==> config.mk <==
export PLATFORM = ihp-sg13g2
export DESIGN_NAME = w4823_cmem_loader
export DESIGN_NICKNAME = d
export VERILOG_FILES = /design/src/rtl/w4823_cmem_loader_pkg.sv /design/src/rtl/w4823_cmem_loader.sv
export SDC_FILE = /design/constraint.sdc
export NUM_CORES = 1
export LEC_CHECK = 0
export BUFFER_PORTS_ARGS = -buffer_cell sg13g2_buf_2
export CORE_ASPECT_RATIO = 1.4
export CORE_MARGIN = 22
export CORE_UTILIZATION = 45
export CTS_BUF_LIST = sg13g2_buf_4 sg13g2_buf_8
export DETAILED_ROUTE_END_ITERATION = 6
export PLACE_DENSITY_LB_ADDON = 0.15
export RECOVER_POWER = 25
export SETUP_SLACK_MARGIN = 0.05
export SLEW_MARGIN = 0
export SYNTH_ARGS = -nofsm -noshare
export SYNTH_HDL_FRONTEND = slang
export SYNTH_SLANG_ARGS = --single-unit
==> constraint.sdc <==
create_clock -name clk_fast -period 1.8 [get_ports clk_fast]
set_clock_uncertainty 0.05 [all_clocks]
set_input_delay 0.54 -clock clk_fast [delete_from_list [all_inputs] [get_ports clk_fast]]
set_output_delay 0.54 -clock clk_fast [all_outputs]
set_load 0.05 [all_outputs]
==> src/rtl/w4823_cmem_loader_pkg.sv <==
// Constants shared by the W4823 FIR and its coefficient-memory loader:
// CMEM geometry, coefficient width and the loader FSM encodings.
package w4823_cmem_loader_pkg;

  localparam int NTAPS          = 64;
  localparam int AW             = 6;
  localparam int CW             = 17;
  localparam int BYTES_PER_COEF = 3;

  localparam logic [2:0] ST_IDLE = 3'd0;
  localparam logic [2:0] ST_B0   = 3'd1;
  localparam logic [2:0] ST_B1   = 3'd2;
  localparam logic [2:0] ST_B2   = 3'd3;
  localparam logic [2:0] ST_WR   = 3'd4;
  localparam logic [2:0] ST_CHK  = 3'd5;
  localparam logic [2:0] ST_DONE = 3'd6;

endpackage

==> src/rtl/w4823_cmem_loader.sv <==
// Assembles 17-bit coefficients from a big-endian byte stream, writes them
// to the FIR CMEM at addresses 0..NTAPS-1 and verifies a trailing checksum.
module w4823_cmem_loader
  import w4823_cmem_loader_pkg::*;
(
  input  logic          clk_fast,
  input  logic          rst_n,
  input  logic          start,
  input  logic [7:0]    byte_in,
  input  logic          byte_valid,
  output logic          byte_ready,
  output logic [CW-1:0] cin,
  output logic [AW-1:0] caddr,
  output logic          cload,
  output logic          busy,
  output logic          done,
  output logic          err
);

  logic [2:0]    state_q, state_d;
  logic [AW-1:0] idx_q, idx_d;
  logic [7:0]    csum_q, csum_d;
  logic          b0_q, b0_d;
  logic [7:0]    b1_q, b1_d;
  logic          err_q, err_d;
  logic [CW-1:0] cin_q, cin_d;
  logic [AW-1:0] caddr_q, caddr_d;
  logic          xfer;

  assign byte_ready = (state_q == ST_B0) || (state_q == ST_B1) ||
                      (state_q == ST_B2) || (state_q == ST_CHK);
  assign xfer       = byte_valid && byte_ready;
  assign cload      = (state_q == ST_WR);
  assign busy       = (state_q != ST_IDLE);
  assign done       = (state_q == ST_DONE);
  assign err        = err_q;
  assign cin        = cin_q;
  assign caddr      = caddr_q;

  always_comb begin
    state_d = state_q;
    idx_d   = idx_q;
    csum_d  = csum_q;
    b0_d    = b0_q;
    b1_d    = b1_q;
    err_d   = err_q;
    cin_d   = cin_q;
    caddr_d = caddr_q;
    case (state_q)
      ST_IDLE: begin
        if (start) begin
          err_d   = 1'b0;
          idx_d   = '0;
          csum_d  = '0;
          state_d = ST_B0;
        end
      end
      ST_B0: begin
        if (xfer) begin
          // Only bit 0 of the leading byte carries coefficient data.
          if (byte_in[7:1] != 7'd0) begin
            err_d   = 1'b1;
            state_d = ST_IDLE;
          end else begin
            b0_d    = byte_in[0];
            csum_d  = csum_q + byte_in;
            state_d = ST_B1;
          end
        end
      end
      ST_B1: begin
        if (xfer) begin
          b1_d    = byte_in;
          csum_d  = csum_q + byte_in;
          state_d = ST_B2;
        end
      end
      ST_B2: begin
        if (xfer) begin
          cin_d   = {b0_q, b1_q, byte_in};
          caddr_d = idx_q;
          csum_d  = csum_q + byte_in;
          state_d = ST_WR;
        end
      end
      ST_WR: begin
        if (idx_q == AW'(NTAPS - 1)) begin
          state_d = ST_CHK;
        end else begin
          idx_d   = idx_q + AW'(1);
          state_d = ST_B0;
        end
      end
      ST_CHK: begin
        if (xfer) begin
          if (byte_in == csum_q) begin
            state_d = ST_DONE;
          end else begin
            err_d   = 1'b1;
            state_d = ST_IDLE;
          end
        end
      end
      ST_DONE: state_d = ST_IDLE;
      default: state_d = ST_IDLE;
    endcase
  end

  always_ff @(posedge clk_fast or negedge rst_n) begin
    if (!rst_n) begin
      state_q <= ST_IDLE;
      idx_q   <= '0;
      csum_q  <= '0;
      b0_q    <= 1'b0;
      b1_q    <= '0;
      err_q   <= 1'b0;
      cin_q   <= '0;
      caddr_q <= '0;
    end else begin
      state_q <= state_d;
      idx_q   <= idx_d;
      csum_q  <= csum_d;
      b0_q    <= b0_d;
      b1_q    <= b1_d;
      err_q   <= err_d;
      cin_q   <= cin_d;
      caddr_q <= caddr_d;
    end
  end

endmodule

==> key figures, run 1 <==
Outcome
  – Status: complete, no violations

Setup path
  – Reg2reg start: state_q[1]$_DFFE_PN0P_
  – R2R cell count: 8
  – CP peak stage delay: 0.21 ns
  – WP data required: 1.21 ns
  – Slowest stage cell on the critical path: nor2b_1
  – Critical-path maximum fanout: 8
  – Critical-path cell list: buf_1 -> nor2b_1 -> and2_1 -> buf_2
  – Crit Path Class: reg2out
  – Reg-to-Reg End: csum_q[1]$_DFFE_PN0P_
  – Crit-path leading delay family: simple AND/OR/NAND/NOR gates
  – Crit path capture type: primary output
  – R2r setup slk: 0.48 ns
  – CP arrival: 1.08 ns
  – Startpoint types: flip-flop
  – CP bufs+invs: 2

Global routing
  – Total gr overflow: 0
  – Initial antenna violation count: 0
  – Vias in the first global route: 2133
  – Total Routing Usage GR: 5.794%
  – Largest net degree at the start of global routing: 9
  – First-pass GRT wire length: 14110 um

STA
  – Fmax: 600.5 MHz
  – Hold Slack: 0.2432 ns
  – Final period utilization: 92.52%
  – Max-fanout violation count: 0
  – Final Max Slew Viols: 0
  – Final hold vios: 0
  – Setup TNS Final: 0 ns
  – RSZ-0062 raised after global routing: yes
  – Setup slack after layout: 0.1346 ns
  – Tightest Pin Transition: 0.2367 ns
  – Fin crit period: 1.665 ns
  – Slew HR: 90.56%
  – Final setup violation count: 0

Logic synthesis
  – Largest area contributor in the netlist: dfrbpq_1
  – Avg Inst Size Synth: 18.38 um2
  – Synth Warn #: 1
  – Cell Area, Synth: 4834 um2
  – Mapped Cells: 263
  – Synth cell count leaders: 50 x dfrbpq_1, 32 x mux2_1, 20 x nand2_1
  – Synth Register Bits: 50
  – Most frequent cell after synthesis: dfrbpq_1
  – Ranking of synthesized cells by area: dfrbpq_1 51%, mux2_1 12%, o21ai_1 3.4%
  – Cell variety after synth: 31
  – Post-synth top flop: dfrbpq_1
  – Syn_nets: 275
  – Seq/Total Area, Yosys: 50.68%
  – Synth top area share: 50.68%

Hold path
  – Hold path startpoint: err$_DFFE_PN0P_
  – Cells on Worst Hold Path: 2
  – Hold EP: err$_DFFE_PN0P_
  – Hold WC Path Type: reg2reg

Cells and area
  – Ant. Diodes: 0
  – Share of layout cells above drive strength 1: 16.91%
  – Syn-to-layout area delta: 12.58%
  – Layout Nets: 345
  – FILL cells: 629
  – Final instance area: 5441 um2
  – Non-Filler Instances: 337

Pwr
  – Cell Pwr Density: 512.4 nW/um2
  – Worst vdd ir: 3.281 mV
  – Leakage power: 341.5 nW

Clocking
  – CTS Buffer Depth: 2
  – Clk sink count: 50
  – CTS tree: built
  – H-tree levels: 3
  – Postcts setup bufs: 0
  – CTS clock-pin slew for the worst setup and hold paths: 0.05 ns
  – Clock Latency Late Sink: 0.23 ns
  – Total CTS buffers: 9
  – Clk root buf: buf_4

Detailed routing
  – Metal4 WL: 208 um
  – Starting DRT DRC Count: 72
  – DRT Pass-1 Iters: 4
  – Metal3 WL: 3601 um
  – Antenna viol nets, final: 0
  – Drt drc: 0
  – DR WL/cell: 26.34 um
  – Total Wirelength: 8877 um
  – DRT Metal2 WL: 5067 um
  – Via count: 2100
  – DR vias/cell: 6.231

Placement
  – Placed Cells: 322
  – Port bufs: 39
  – Dpl hpwl: 7077 um
  – GPL Wtd Cong: 0.4934
  – Worst slack at placement: 0.06062 ns
  – Placed Area: 5278 um2

Floorplanning
  – Initial core utilization: 45.74%
  – Die area: 21930 um2
  – IO Pins: 40
  – Standard-cell rows: 32
  – Well Taps: 0
  – Core Area: 10570 um2
  – Die W: 131.6 um
  – Die H: 166.6 um

Run
  – Max cap viols: 0
[registers in the layout, indices dropped and copies added, names as in the netlist]
register,cells
cin,17
err,1
b0_q,1
csum_q,8
b1_q,8
idx_q,6
caddr,6
state_q,3
[worst max path at each step]
stage                                 startpoint  slack (ns)               endpoint  cells past startpoint
after CTS                 state_q[0]$_DFFE_PN0P_        0.11             byte_ready                      4
after global placement                byte_in[2]        0.07  csum_q[5]$_DFFE_PN0P_                      8
final                     state_q[1]$_DFFE_PN0P_        0.13                   done                      4
after global routing      state_q[1]$_DFFE_PN0P_        0.04                   done                      4
after floorplan                       byte_in[6]        0.12  csum_q[7]$_DFFE_PN0P_                      7
after detailed placement              byte_in[6]        0.06  csum_q[1]$_DFFE_PN0P_                      8
[layout by cell type (no fill, tap or decap), drive strengths merged, types with 6 or more instances in the layout]
master / instances
buf: 82
a21oi: 8
o21ai: 18
mux2: 34
nand4: 7
nand2b: 9
nand2: 20
dfrbpq: 50
nand3: 13
a22oi: 7
inv: 18
and2: 7
nor2: 14
xor2: 6
[kinds of logic (layout without fill, tap and decap cells)]
| logic type | after synthesis | after routing | synth area share [%] |
|---|---|---|---|
| flip-flops | 50 | 50 | 50.68 |
| buffers and inverters | 26 | 100 | 4.918 |
| AND/OR/NAND/NOR | 101 | 101 | 19.56 |
| AO/OA/AOI/OAI | 41 | 41 | 8.704 |
| multiplexers | 34 | 34 | 12.84 |
| XOR/XNOR | 11 | 11 | 3.303 |
[power by group]
part | internal [mW] | switching [mW]
sequential | 1.70 | 0.0839
clock | 0.194 | 0.237
combinational | 0.234 | 0.343
[through the flow]
stage	total power [mW]	utilization, %
after floorplan	2.204	-
after global routing	2.910	51.49
after CTS	2.803	51.49
after detailed placement	2.376	49.95
final	2.788	51.49
after global placement	2.369	49.95
[worst reg2reg max path, delay by kind of cell (launching register included)]
kind | cells | stage delay, ns
AO/OA/AOI/OAI | 2 | 0.14
buffers and inverters | 2 | 0.34
flip-flops | 1 | 0.19
multiplexers | 1 | 0.14
AND/OR/NAND/NOR | 3 | 0.33
[layer usage]
metal / share of wire (%) / GRT usage (%)
Metal5: 0 / 0
Metal4: 2.3 / 0.1267
Metal3: 41 / 8.106
Metal2: 57 / 15.92
[what timing repair did]
action / 4_1_cts / 5_1_grt
hold buffers: 0 / 0
setup endpoints to repair: 0 / 1
hold endpoints to repair: 0 / 0
resized for setup: 0 / 1
[final cells by class]
class                   count  area (um2)  share of cell area [%]
flip-flops and latches     50        2449                   45.01
multi-input cells         187        2150                   39.51
repair buffers             73       613.3                   11.27
clock buffers               9       130.6                   2.401
inverters                  12       65.32                   1.200
clock inverters             6       32.66                  0.6002
Note: power is estimated with default switching activity, not from simulation.
==> run 2, diff against run 1 <==
--- a/config.mk
+++ b/config.mk
@@ -6,6 +6,8 @@
 export NUM_CORES = 1
 export LEC_CHECK = 0
 export BUFFER_PORTS_ARGS = -buffer_cell sg13g2_buf_2
+export CELL_PAD_IN_SITES_DETAIL_PLACEMENT = 1
+export CELL_PAD_IN_SITES_GLOBAL_PLACEMENT = 1
 export CORE_ASPECT_RATIO = 1.4
 export CORE_MARGIN = 22
 export CORE_UTILIZATION = 45
==> run 2 against run 1 <==
  * Global-route usage rose by 0.21 points
  * Utilization rose by 0.62 points
  * Die area did not move
==> key figures, run 2 (same netlist as run 1, synthesis figures left out) <==
Outcome
  – Status: complete, no violations

Setup path
  – CP bufs+invs: 2 (unchanged)
  – Crit-path leading delay family: simple AND/OR/NAND/NOR gates
  – Critical-path maximum fanout: 8 (unchanged)
  – Crit path capture type: primary output
  – Crit path depth: 4 (unchanged)
  – Reg2reg start: csum_q[1]$_DFFE_PN0P_
  – Critical Path End: done
  – CP peak stage delay: 0.24 ns (+0.03 ns)
  – R2R cell count: 7 (-1)
  – CP arrival: 1.04 ns (-0.04 ns)
  – Startpoint types: flip-flop
  – Critical-path cell list: buf_1 -> nor2b_1 -> and2_1 -> buf_2
  – WP data required: 1.21 ns (about the same)
  – Crit path from: state_q[1]$_DFFE_PN0P_
  – Crit Path Class: reg2out
  – Slowest stage cell on the critical path: dfrbpq_2
  – R2r setup slk: 0.44 ns (-0.04 ns)
  – Reg-to-Reg End: csum_q[5]$_DFFE_PN0P_

STA
  – Final hold vios: 0 (unchanged)
  – Final period utilization: 90.44% (-2.1 points)
  – Final setup violation count: 0 (unchanged)
  – Fin crit period: 1.628 ns (-0.03751 ns)
  – Tightest Pin Transition: 0.2508 ns (+0.01417 ns)
  – Hold Slack: 0.2502 ns (+0.006941 ns)
  – RSZ-0062 raised after global routing: no
  – Fmax: 614.3 MHz (+2.3%)
  – Setup TNS Final: 0 ns (unchanged)
  – Max-fanout violation count: 0 (unchanged)
  – Final Max Slew Viols: 0 (unchanged)
  – Slew HR: 90.00% (-0.57 points)
  – Setup slack after layout: 0.1721 ns (+0.03751 ns)

Hold path
  – Hold WC Path Type: reg2reg
  – Cells on Worst Hold Path: 2 (unchanged)

Clocking
  – H-tree levels: 3 (unchanged)
  – CTS clock-pin slew for the worst setup and hold paths: 0.05 ns (about the same)
  – Total CTS buffers: 9 (unchanged)
  – CTS tree: built
  – CTS Buffer Depth: 2 (unchanged)
  – Clk sink count: 50 (unchanged)
  – Clock Latency Late Sink: 0.23 ns (about the same)
  – Clk root buf: buf_4
  – Postcts setup bufs: 0 (unchanged)

Cells and area
  – Layout Nets: 348 (+0.87%)
  – Final instance area: 5507 um2 (+1.2%)
  – Ant. Diodes: 0 (unchanged)
  – Share of layout cells above drive strength 1: 17.35% (+0.44 points)
  – Most frequent cells in the layout: 49 x dfrbpq_1, 40 x buf_2, 33 x buf_1
  – Max reg flops: 17 (unchanged)
  – Commonest non-fill, non-tap cell in the layout: dfrbpq_1
  – Syn-to-layout area delta: 13.93%

Placement
  – Placed Area: 5340 um2 (+1.2%)
  – Dpl hpwl: 7454 um (+5.3%)
  – Worst slack at placement: 0.02702 ns (-0.03359 ns)
  – Port bufs: 39 (unchanged)
  – GPL Wtd Cong: 0.4964 (+0.61%)

Floorplanning
  – Die W: 131.6 um (unchanged)
  – Die area: 21930 um2 (unchanged)
  – IO Pins: 40 (unchanged)
  – Initial core utilization: 45.74% (unchanged)
  – Well Taps: 0 (unchanged)
  – Die H: 166.6 um (unchanged)
  – Core Area: 10570 um2 (unchanged)
  – Standard-cell rows: 32 (unchanged)

Detailed routing
  – DR vias/cell: 6.156 (-1.2%)
  – Starting DRT DRC Count: 103 (+43%)
  – Drt drc: 0 (unchanged)
  – DRT Pass-1 Iters: 4 (unchanged)
  – Antenna viol nets, final: 0 (unchanged)
  – Via count: 2093 (-0.33%)
  – DR WL/cell: 26.99 um (+2.5%)
  – Total Wirelength: 9178 um (+3.4%)

Pwr
  – Final Power: 2.800 mW (+0.41%)
  – Leakage power: 312.3 nW (-8.6%)
  – Sw Share: 24.00% (+0.18 points)
  – Net Switching: 0.6719 mW (+1.2%)
  – P_int: 2.128 mW (+0.17%)
  – Clock share of power: 15.6% (about the same)
  – Worst vdd ir: 3.049 mV (-7.1%)
  – Comb pwr share: 21.0% (+0.3 points)
  – Reg power frac: 63.4% (-0.4 points)
  – Cell Pwr Density: 508.4 nW/um2 (-0.78%)

Global routing
  – First-pass GRT wire length: 14720 um (+4.3%)
  – Total gr overflow: 0 (unchanged)
  – Largest net degree at the start of global routing: 9 (unchanged)
  – Initial antenna violation count: 0 (unchanged)
  – Total Routing Usage GR: 5.999% (+0.21 points)
  – Vias in the first global route: 2239 (+5.0%)

Run
  – Max cap viols: 0 (unchanged)
## run 2: changes by cell type in the layout (fill, tap and decap cells not counted), sizes merged
| cell | previous run | this run |
|---|---|---|
| buf | 82 | 85 |
## run 2: worst min-delay path, stage by stage, from the launching register on
cell and delay (ns):
dfrbpq_1 0.19, inv_1 0.03, a21oi_1 0.05
## run 2: worst min-delay path by stage
| stage | to | startpoint |
|---|---|---|
| after floorplan | csum_q[7]$_DFFE_PN0P_ | csum_q[7]$_DFFE_PN0P_ |
| after global placement | err$_DFFE_PN0P_ | err$_DFFE_PN0P_ |
| after detailed placement | err$_DFFE_PN0P_ | err$_DFFE_PN0P_ |
| after CTS | err$_DFFE_PN0P_ | err$_DFFE_PN0P_ |
| after global routing | b1_q[3]$_DFFE_PN0P_ | b1_q[3]$_DFFE_PN0P_ |
| final | err$_DFFE_PN0P_ | err$_DFFE_PN0P_ |
## run 2: timing repair
action / in CTS / in global routing
hold buffers: 0 / 0
resized for setup: 0 / 3
endpoints found under the setup margin: 0 / 3
## run 2: layout make-up
class	instances	area (um2)
Fill cell	710	5060
Sequential cell	50	2451
Multi-Input combinational cell	187	2154
Timing Repair Buffer	76	673.1
Clock buffer	9	130.6
Inverter	12	65.32
Clock inverter	6	32.66
## run 2: metrics by stage
stage,std cells,utilization [%]
6_report,340,52.11
5_1_grt,340,52.11
4_1_cts,340,52.08
3_5_place_dp,325,50.53
3_3_place_gp,325,50.53
2_1_floorplan,263,-
## run 2: routing by layer
layer	wire, um	up-vias	global-route usage (%)	part of all wire (%)
Metal4	101	0	0	1.1
Metal5	0	-	0	0
Metal2	5471	953	16.90	60
Metal1	-	1120	-	-
Metal3	3605	20	8.186	39
## run 2: power by group through the flow
stage | Sequential, mW | Clock (mW) | Combinational (mW)
after detailed placement | 1.80 | 0 | 0.590
after global placement | 1.79 | 0 | 0.576
after CTS | 1.78 | 0.450 | 0.592
after floorplan | 1.83 | 0 | 0.377
final | 1.78 | 0.436 | 0.587
after global routing | 1.79 | 0.495 | 0.647
